## config.mk

```make
export PLATFORM = ihp-sg13g2
export DESIGN_NAME = pipe_stage_reg
export DESIGN_NICKNAME = d
export VERILOG_FILES = /design/src/rtl/pipe_stage_reg.sv
export SDC_FILE = /design/constraint.sdc
export NUM_CORES = 1
export LEC_CHECK = 0
export ABC_AREA = 1
export BUFFER_PORTS_ARGS = -buffer_cell sg13g2_buf_1
export CORE_MARGIN = 22
export CORE_UTILIZATION = 46
export DETAILED_ROUTE_END_ITERATION = 8
export GPL_TIMING_DRIVEN = 0
export HOLD_SLACK_MARGIN = 0.02
export PLACE_DENSITY = 0.88
export SLEW_MARGIN = 20
export SYNTH_ARGS = -nofsm -noshare
export SYNTH_HDL_FRONTEND = slang
export SYNTH_SLANG_ARGS = --single-unit
```

## constraint.sdc

```tcl
create_clock -name clk_i -period 1.45 [get_ports clk_i]
set_clock_uncertainty 0.1 [all_clocks]
set_input_delay 0.29 -clock clk_i [delete_from_list [all_inputs] [get_ports clk_i]]
set_output_delay 0.29 -clock clk_i [all_outputs]
set_load 0.03 [all_outputs]
```

## src/rtl/pipe_stage_reg.sv

```systemverilog
// pipe_stage_reg: pipeline stage register with flush/hold/load priority, stage FSM,
// saturating stall/flush counters and a sticky stall-run watchdog.
module pipe_stage_reg #(
  parameter int          CTRL_W    = 8,
  parameter int          CNT_W     = 16,
  parameter int          TIMEOUT   = 64,
  parameter logic [31:0] NOP_INSTR = 32'h0000_0013
) (
  input  logic              clk_i,
  input  logic              rst_ni,
  input  logic              enable_i,
  input  logic              flush_ni,
  input  logic              clr_cnt_i,
  input  logic              valid_i,
  input  logic [31:0]       pc_i,
  input  logic [31:0]       instr_i,
  input  logic [CTRL_W-1:0] ctrl_i,
  output logic              valid_o,
  output logic [31:0]       pc_o,
  output logic [31:0]       instr_o,
  output logic [CTRL_W-1:0] ctrl_o,
  output logic [1:0]        state_o,
  output logic [CNT_W-1:0]  stall_cnt_o,
  output logic [CNT_W-1:0]  flush_cnt_o,
  output logic              stall_timeout_o
);
  localparam logic [1:0] EMPTY  = 2'd0;
  localparam logic [1:0] FULL   = 2'd1;
  localparam logic [1:0] HOLD   = 2'd2;
  localparam logic [1:0] BUBBLE = 2'd3;
  localparam int RUN_W = $clog2(TIMEOUT + 1);
  localparam logic [RUN_W-1:0] RUN_MAX = RUN_W'(TIMEOUT);
  logic             flush, stall;
  logic [1:0]       state_nx;
  logic [RUN_W-1:0] run, run_nx;
  logic [CNT_W-1:0] stall_cnt_nx, flush_cnt_nx;
  // A hold with no valid instruction keeps EMPTY/BUBBLE as they are.
  always_comb begin
    flush        = !flush_ni;
    stall        = flush_ni && !enable_i;
    state_nx     = flush ? BUBBLE : !enable_i ? (valid_o ? HOLD : state_o) : (valid_i ? FULL : EMPTY);
    run_nx       = !stall ? '0 : (run == RUN_MAX) ? run : run + RUN_W'(1);
    stall_cnt_nx = stall_cnt_o + CNT_W'(stall && stall_cnt_o != '1);
    flush_cnt_nx = flush_cnt_o + CNT_W'(flush && flush_cnt_o != '1);
  end
  always_ff @(posedge clk_i or negedge rst_ni) begin
    if (!rst_ni) begin
      valid_o         <= 1'b0;
      pc_o            <= '0;
      instr_o         <= NOP_INSTR;
      ctrl_o          <= '0;
      state_o         <= EMPTY;
      stall_cnt_o     <= '0;
      flush_cnt_o     <= '0;
      run             <= '0;
      stall_timeout_o <= 1'b0;
    end else begin
      state_o <= state_nx;
      if (flush) begin
        valid_o <= 1'b0;
        pc_o    <= '0;
        instr_o <= NOP_INSTR;
        ctrl_o  <= '0;
      end else if (enable_i) begin
        valid_o <= valid_i;
        pc_o    <= pc_i;
        instr_o <= instr_i;
        ctrl_o  <= ctrl_i;
      end
      if (clr_cnt_i) begin
        stall_cnt_o     <= '0;
        flush_cnt_o     <= '0;
        run             <= '0;
        stall_timeout_o <= 1'b0;
      end else begin
        stall_cnt_o     <= stall_cnt_nx;
        flush_cnt_o     <= flush_cnt_nx;
        run             <= run_nx;
        stall_timeout_o <= stall_timeout_o || (run_nx == RUN_MAX);
      end
    end
  end
endmodule

```

==> impl_metrics.yaml, run 1 <==
run_status:
  status: "finished with violations"
  violations: "max-fanout violations, negative setup slack"
synthesis:
  ys_top_cells_by_area: "dfrbpq_1, o21ai_1, nand2_1, inv_1, nor2_1"
  synthMuxAreaShare_pct: 0
  ys_types: 22
  synthSimpleGateAreaFrac_pct: 19.1
  synth-warning-count: 1
  synth_xor_area_share_pct: 0.163
  synth_comb_area_leader: "simple AND/OR/NAND/NOR gates"
  syn-cell-area_sq_um: 8890
  ys_ff_latch: 115
  synth.net_count: 616
  synth_top_area_cell: "dfrbpq_1"
  avgSynthCellArea_sq_um: 16.5
  postSynthCellCount: 538
  synth.top_cell.area_share_pct: 63.4
  synth-seq-area-share_pct: 63.4
  synth-compound-area-share_pct: 9.45
global_route:
  grt_max_degree: 17
  grt_usage_pct: 10.2
  grt_pass1_vias: 5086
  grt_pass1_wl_microns: 38000
  antenna_found_initial: 0
  overflow: 0
setup_path:
  startpoint_type: "register"
  path_max_fanout: 3
  crit_type: "reg2reg"
  crit_required_ns: 1.59
  worstPathArrival_ns: 1.59
  critPathCaptureType: "register"
power_and_ir_drop:
  power_density_nw_per_um2: 706
  vdd_drop_max_v: 0.00910
  p_leak_nw: 455
  fin_total_pwr_mw: 9.67
clock_tree:
  cts_buffers: 49
  clockRootBuffer: "buf_8"
  clock_latency_ns: 0.36
  cts.sinks: 115
  clock_path_buffers: 3
  htreeDepth: 5
  path_clk_slew_ns: 0.02
  cts_tree: "built"
sta:
  fin_crit_ns: 1.46
  finalHoldViolations: 0
  fin_ws_ns: -0.00744
  fin_crit_sh_pct: 101
  rsz0062_at_grt: "yes"
  setup-tns-final_ns: -0.00909
  max_freq_ghz: 0.686
  worst_pin_slew_ns: 0.256
  drv_fanout: 1
  timing.hold.ws_ns: 0.0276
  slew_viol_final: 0
  finalSetupViolCount: 3
  timing.slew.headroom_pct: 89.8
routing:
  wl_metal3_microns: 10100
  metal2_length_microns: 14200
  postRouteAntennaNets: 0
  vias: 5201
  drt-initial-drc-count: 505
  drt_pass1_iterations: 4
  drc: 0
  avgViaCountPerCell: 5.57
  wire_per_inst_microns: 27.8
  wl_metal4_microns: 1640
  wirelength_microns: 25900
die:
  tap_cells: 0
  die_w_microns: 183
  initial_core_util_pct: 47.1
  die_h_microns: 183
  core_area_sq_um: 18900
  rows: 36
  dieArea_sq_um: 33500
  ios: 186
placement:
  placed_cell_area_sq_um: 10600
  port_buffers: 185
  dpl.hpwl_microns: 16400
  dp.cells: 764
  place_congestion: 0.611
  dp_slack_ns: -0.336
layout:
  fillCellCount: 755
  final_common_cell: "buf_1"
  n_antenna_cell: 0
  drive_above_1_share_pct: 12.4
  finish.instance_area_sq_um: 13700
  post-route-util_pct: 72.6
  layout.nets: 1001
  final_cells: 934
  final_cell_mix: "buf_1, inv_1, dfrbpq_1, nand2_1, o21ai_1"
  syn_to_final_growth_pct: 54.1
job:
  drv_cap: 0
hold_path:
  min_path_type: "in2reg"
what timing repair did:
item / in CTS / in global routing
resized for setup: 11 / 28
pin swaps: 16 / 20
hold buffers: 66 / 2
setup buffers: 28 / 17
endpoints found under the hold margin: 66 / 2
setup endpoints to repair: 8 / 64
cloned: 0 / 0
state kept, by name (all words and copies together) (netlist names), 2 cells and up:
signal	flops
pc_o	32
instr_o	32
stall_cnt_o	16
ctrl_o	8
state_o	2
run	7
flush_cnt_o	16
where the power goes:
| group | total, mW | switching, mW | internal [mW] |
|---|---|---|---|
| Sequential | 4.49 | 0.0465 | 4.44 |
| Combinational | 0.595 | 0.360 | 0.235 |
| Clock | 4.59 | 1.30 | 3.29 |
metal layers:
metal   global-route usage [%]  vias to the layer above  share of wire, %
Metal1                       -                     2562                 -
Metal2                    27.7                     2422                55
Metal5                       0                        -                 0
Metal3                    13.9                      217                39
Metal4                   0.729                        0               6.3
area by class of cell:
class	count	area [sq um]	share of cell area, %
plain buffers	19	138	1.01
multi-input cells	300	2670	19.5
clock buffers	49	1500	11.0
clock inverters	13	70.8	0.517
repair buffers	334	3080	22.5
inverters	104	570	4.16
flip-flops and latches	115	5670	41.4
worst max-delay path, stage by stage, from the launching register on:
cell and delay (ns):
dfrbpq_2 0.19, nand2_2 0.05, nor2_2 0.04, nand2_2 0.03, nor2_2 0.04, nor3_2 0.10, nand3_1 0.14, nor3_2 0.13
nand3_1 0.14, nor3_2 0.14, buf_2 0.13, o21ai_1 0.07, nor2b_1 0.05
kinds of logic after synthesis:
logic type                count (synthesis)
AOI/OAI and AO/OA                        92
xor gates and xnor gates                  1
buffers and inverters                   123
DFF                                     115
and+or+nand+nor                         207
cells in the mapped netlist:
master      n
nand3b_1    2
nand4_1     5
and2_1      4
nor2b_1     7
xnor2_1     1
buf_1      19
nor2_1     49
nand3_1     5
nand2b_1    1
and3_1      3
o21ai_1    85
nor2_2      3
and4_1      1
a21oi_1     6
nor3_2      4
nand2_1    94
a221oi_1    1
nand2_2     6
nor3_1     22
inv_1     104
nor4_1      1
dfrbpq_1  115
worst paths after layout:
path,startpoint,endpoint,slack [ns],cells after the start
setup / recovery,flush_cnt_o[3],flush_cnt_o[13],-0.007,12
hold / removal,instr_i[20],instr_o[20],0.03,3
setup reg to reg,flush_cnt_o[3],flush_cnt_o[13],-0.007,12
hold reg to reg,instr_o[12],instr_o[12],0.18,2
max in group asynchronous,rst_ni,flush_cnt_o[10],0.41,5
min in group asynchronous,rst_ni,pc_o[24],0.34,3
(Power assumes the default switching activity.)
==> inputs of run 2 (changes only) <==
--- a/config.mk
+++ b/config.mk
@@ -12,7 +12,9 @@
 export DETAILED_ROUTE_END_ITERATION = 8
 export GPL_TIMING_DRIVEN = 0
 export HOLD_SLACK_MARGIN = 0.02
-export PLACE_DENSITY = 0.88
+export MAX_ROUTING_LAYER = Metal4
+export PLACE_DENSITY = 0.78
+export RECOVER_POWER = 25
 export SLEW_MARGIN = 20
 export SYNTH_ARGS = -nofsm -noshare
 export SYNTH_HDL_FRONTEND = slang
==> impl_metrics.yaml, run 2 (synthesized netlist as in run 1, its figures left out) <==
sta:
  timing.slew.headroom_pct: 89.7
  worst_pin_slew_ns: 0.258
  fin_crit_ns: 1.49
  slew_viol_final: 0
  fin_crit_sh_pct: 103
  finalSetupViolCount: 4
  finalHoldViolations: 0
  rsz0062_at_grt: "yes"
  fin_ws_ns: -0.0432
  drv_fanout: 1
  max_freq_ghz: 0.670
  setup-tns-final_ns: -0.105
  timing.hold.ws_ns: 0.0402
die:
  tap_cells: 0
  initial_core_util_pct: 47.1
  dieArea_sq_um: 33500
  die_w_microns: 183
  core_area_sq_um: 18900
  ios: 186
  die_h_microns: 183
  rows: 36
placement:
  dpl.hpwl_microns: 17000
  placed_cell_area_sq_um: 10600
  port_buffers: 185
  dp_slack_ns: -0.328
  place_congestion: 0.757
clock_tree:
  clockRootBuffer: "buf_8"
  clock_latency_ns: 0.36
  htreeDepth: 5
  cts_tree: "built"
  clock_path_buffers: 3
  cts.sinks: 115
  cts_buffers: 49
  path_clk_slew_ns: 0.02
layout:
  drive_above_1_share_pct: 10.9
  final_cell_mix: "buf_1, inv_1, dfrbpq_1, nand2_1, o21ai_1"
  syn_to_final_growth_pct: 53.9
  n_antenna_cell: 0
  largestRegisters: "instr_o: 32 flops, pc_o: 32 flops"
  final_common_cell: "buf_1"
  finish.instance_area_sq_um: 13700
  layout.nets: 1002
setup_path:
  startpoint_type: "register"
  reg2reg_to: "flush_cnt_o[13]"
  rr_worst_depth: 12
  worst-path-buf-inv: 1
  path_max_fanout: 4
  max_stage_delay_ns: 0.19
  worst-path-stages: 12
  critPathLaunch: "flush_cnt_o[0]"
  rr_startpoint: "flush_cnt_o[0]"
  cp_cell_sequence: "nand2_1 -> nor2_2 -> nand2_2 -> nor2_2 -> nor3_2 -> nand3_1 -> nor3_2 -> nand3_1 -> nor3_2 -> buf_1 -> o21ai_1 -> nor2b_1"
  crit_required_ns: 1.58
  worstPathArrival_ns: 1.62
  endpoint: "flush_cnt_o[13]"
  cp_top_family: "simple AND/OR/NAND/NOR gates"
  r2r_setup_slack_ns: -0.04
  crit_type: "reg2reg"
  cpMostUsedCell: "nor3_2"
  worst_path_max_delay_cell: "dfrbpq_2"
  critPathCaptureType: "register"
routing:
  wl_metal4_microns: 1350
  drt-initial-drc-count: 324
  wirelength_microns: 25500
  avgViaCountPerCell: 5.63
  drt_pass1_iterations: 5
  wl_metal3_microns: 9850
  wire_per_inst_microns: 27.3
  drc: 0
  vias: 5265
  metal2_length_microns: 14300
  postRouteAntennaNets: 0
run_status:
  violations: "max-fanout violations, negative setup slack"
  status: "finished with violations"
job:
  drv_cap: 0
hold_path:
  min_path_type: "in2reg"
global_route:
  grt_max_degree: 17
  antenna_found_initial: 0
  overflow: 0
  grt_usage_pct: 14.2
  grt_pass1_wl_microns: 38500
  grt_pass1_vias: 5311
power_and_ir_drop:
  power_density_nw_per_um2: 706
  vdd_drop_max_v: 0.00660
  fin_total_pwr_mw: 9.67
  p_leak_nw: 451
-- run 2: cell types whose count changed in the layout (fill, tap and decap cells not counted), moves of 3 or more --
cell / previous run / this run
nor2_2: 14 / 9
dlygate4sd3_1: 68 / 73
nor3_2: 9 / 6
nor3_1: 17 / 20
nor2_1: 38 / 43
-- run 2: timing repair --
action,CTS,global route
endpoints found under the hold margin,71,2
gates resized for setup,4,20
setup endpoints to repair,7,40
pin swaps,16,11
setup buffers,30,11
hold buffers,71,2
-- run 2: per-layer routing --
layer	up-vias	share of wire (%)	track usage, %
Metal5	-	0	-
Metal4	0	5.3	0.432
Metal3	198	39	13.8
Metal2	2505	56	28.4
Metal1	2562	-	-
-- run 2: report_power, final --
| group | internal, mW | switching, mW | total (mW) |
|---|---|---|---|
| Sequential | 4.44 | 0.0445 | 4.49 |
| Combinational | 0.242 | 0.362 | 0.604 |
| Clock | 3.29 | 1.29 | 4.58 |
-- run 2: per-stage QoR --
stage | std cells | util, %
2_1_floorplan | 538 | -
3_3_place_gp | 723 | 54.4
3_5_place_dp | 763 | 55.9
4_1_cts | 926 | 71.6
5_1_grt | 935 | 72.5
6_report | 935 | 72.5
-- run 2: cell type report --
cell class | instances | area [sq um]
inverter | 104 | 568
fill | 776 | 5190
timing repair buffer | 335 | 3120
clock inverter | 13 | 70.8
buffer | 19 | 138
clock buffer | 49 | 1500
sequential | 115 | 5660
multi-input combinational | 300 | 2630
-- run 2: worst min-delay path by stage --
stage / start / to / slack [ns] / cells past startpoint
CTS: flush_ni / state_o[1] / 0.02 / 2
finish: flush_ni / state_o[1] / 0.04 / 2
detailed placement: instr_o[17] / instr_o[17] / 0.18 / 2
floorplan: instr_o[0] / instr_o[0] / 0.17 / 2
global placement: instr_o[27] / instr_o[27] / 0.18 / 2
global route: flush_ni / state_o[1] / 0.03 / 2
==> inputs of run 3 (changes only) <==
--- a/config.mk
+++ b/config.mk
@@ -6,15 +6,16 @@
 export NUM_CORES = 1
 export LEC_CHECK = 0
 export ABC_AREA = 1
-export BUFFER_PORTS_ARGS = -buffer_cell sg13g2_buf_1
 export CORE_MARGIN = 22
-export CORE_UTILIZATION = 46
+export CORE_UTILIZATION = 55
 export DETAILED_ROUTE_END_ITERATION = 8
+export DONT_BUFFER_PORTS = 1
 export GPL_TIMING_DRIVEN = 0
 export HOLD_SLACK_MARGIN = 0.02
 export MAX_ROUTING_LAYER = Metal4
-export PLACE_DENSITY = 0.78
+export PLACE_DENSITY_LB_ADDON = 0.2
 export RECOVER_POWER = 25
+export SKIP_LAST_GASP = 1
 export SLEW_MARGIN = 20
 export SYNTH_ARGS = -nofsm -noshare
 export SYNTH_HDL_FRONTEND = slang
==> impl_metrics.yaml, run 3 (synthesized netlist as in run 1, its figures left out) <==
die:
  die_w_microns: 171
  ios: 186
  die_h_microns: 171
  core_area_sq_um: 15800
  rows: 33
  tap_cells: 0
  initial_core_util_pct: 56.2
  dieArea_sq_um: 29300
layout:
  largestRegisters: "instr_o: 32 flops, pc_o: 32 flops"
  n_antenna_cell: 0
  drive_above_1_share_pct: 16.3
  final_cells: 720
  final_cell_mix: "inv_1, nand2_1, o21ai_1, dfrbpq_1, dlygate4sd3_1"
  seq_area_sq_um: 5690
  multi_input_area_sq_um: 2640
  syn_to_final_growth_pct: 30.5
  fillCellCount: 644
  post-route-util_pct: 73.4
  final_common_cell: "inv_1"
  layout.nets: 787
setup_path:
  path_max_fanout: 6
  critPathCaptureType: "register"
  cpMostUsedCell: "nor3_2"
  startpoint_type: "register"
  cp_cell_sequence: "nand2_2 -> nor2_2 -> nand2_2 -> nor2_2 -> nor3_2 -> nand3_1 -> nor3_2 -> nand3_1 -> nor3_2 -> buf_2 -> o21ai_1 -> nor2b_1"
  max_stage_delay_ns: 0.25
  worstPathArrival_ns: 1.65
  rr_startpoint: "flush_cnt_o[13]"
  rr_worst_depth: 12
  crit_required_ns: 1.65
  reg2reg_to: "flush_cnt_o[13]"
  worst_path_max_delay_cell: "dfrbpq_2"
  r2r_setup_slack_ns: 0.003
  crit_type: "reg2reg"
routing:
  postRouteAntennaNets: 0
  metal2_length_microns: 11700
  wire_per_inst_microns: 30.0
  wirelength_microns: 21600
  wl_metal4_microns: 589
  vias: 4223
  drc: 0
  avgViaCountPerCell: 5.87
  wl_metal3_microns: 9320
  drt-initial-drc-count: 210
  topRoutingLayerUsed: "Metal4"
  drt_pass1_iterations: 4
clock_tree:
  cts_buffers: 49
  path_clk_slew_ns: 0.04
  holdBufCountCts: 84
  clockRootBuffer: "buf_4"
  cts_tree: "built"
  htreeDepth: 5
  clock_latency_ns: 0.42
  cts.sinks: 115
  clock_path_buffers: 3
power_and_ir_drop:
  vdd_drop_max_v: 0.0175
  switchingPower_mw: 1.31
  p_sw_share_pct: 17.3
  fin_total_pwr_mw: 7.59
  p_leak_nw: 356
  power_density_nw_per_um2: 654
  power_frac_clock_pct: 35.0
  seqPwrFrac_pct: 60.8
  p_comb_share_pct: 4.2
  power.internal_mw: 6.28
sta:
  slew_viol_final: 0
  finalHoldViolations: 115
  worst_pin_slew_ns: 0.221
  timing.hold.ws_ns: -0.130
  fin_crit_ns: 1.45
  drv_fanout: 1
  timing.slew.headroom_pct: 91.2
  finalSetupViolCount: 0
  max_freq_ghz: 0.691
  rsz0062_at_grt: "yes"
  setup-tns-final_ns: 0
  fin_crit_sh_pct: 99.8
global_route:
  grt_max_degree: 116
  overflow: 0
  grt_usage_pct: 13.5
  antenna_found_initial: 0
  grt_pass1_wl_microns: 31700
  grt_pass1_vias: 4200
job:
  drv_cap: 0
placement:
  port_buffers: 0
  dpl.hpwl_microns: 13900
  dp.cells: 558
  place_congestion: 0.730
hold_path:
  min_path_type: "in2async"
run_status:
  violations: "negative hold slack, max-fanout violations"
  status: "finished with violations"
## run 3: cell count changes in the layout (fill, tap and decap cells not counted), sizes merged
cell / before / now
buf: 330 / 104
dlygate4sd3: 73 / 84
## run 3: layer usage
metal   vias to the layer above  track usage, %
Metal2                     2001            25.4
Metal3                       98            14.7
Metal5                        -               -
Metal4                        0           0.125
Metal1                     2124               -
## run 3: through the flow
stage	setup WS, ns	cell area (sq um)
5_1_grt	-0.146	11600
2_1_floorplan	-0.00209	8920
3_5_place_dp	-0.229	9070
6_report	0.00267	11600
3_3_place_gp	-0.203	8920
4_1_cts	-0.0727	11500
## run 3: timing repair
| action | 4_1_cts | 5_1_grt |
|---|---|---|
| setup buffers | 11 | 6 |
| endpoints found under the setup margin | 12 | 21 |
| endpoints found under the hold margin | 201 | 80 |
| pin swaps | 13 | 14 |
| resized for setup | 17 | 20 |
## run 3: worst max-delay path by stage
stage	startpoint	to	slack, ns	cells past startpoint
floorplan	flush_cnt_o[13]	flush_cnt_o[15]	-0.002	11
global placement	flush_cnt_o[13]	flush_cnt_o[15]	-0.20	11
detailed placement	flush_cnt_o[13]	flush_cnt_o[14]	-0.23	12
CTS	flush_cnt_o[8]	flush_cnt_o[13]	-0.07	12
global route	flush_cnt_o[8]	flush_cnt_o[13]	-0.15	12
finish	flush_cnt_o[13]	flush_cnt_o[13]	0.003	12
## run 3: area by class of cell
cell class	instances	area share [%]
Sequential cell	115	49.0
Multi-Input combinational cell	300	22.7
Timing Repair Buffer	120	14.1
Clock buffer	49	7.38
Inverter	104	4.93
Buffer	19	1.19
Clock inverter	13	0.610
## run 3: critical path, delay by kind of cell (launching register included)
kind,cells,cell delay (ns)
AO/OA/AOI/OAI,1,0.06
buffers and inverters,1,0.13
flip-flops,1,0.25
AND/OR/NAND/NOR,10,0.78
## run 3: power by group through the flow
stage | logic (mW) | clock network, mW | registers, mW
floorplan | 0.116 | 0 | 4.62
global placement | 0.144 | 0 | 4.65
detailed placement | 0.166 | 0 | 4.65
CTS | 0.312 | 2.65 | 4.61
global route | 0.348 | 2.85 | 4.62
finish | 0.322 | 2.65 | 4.61
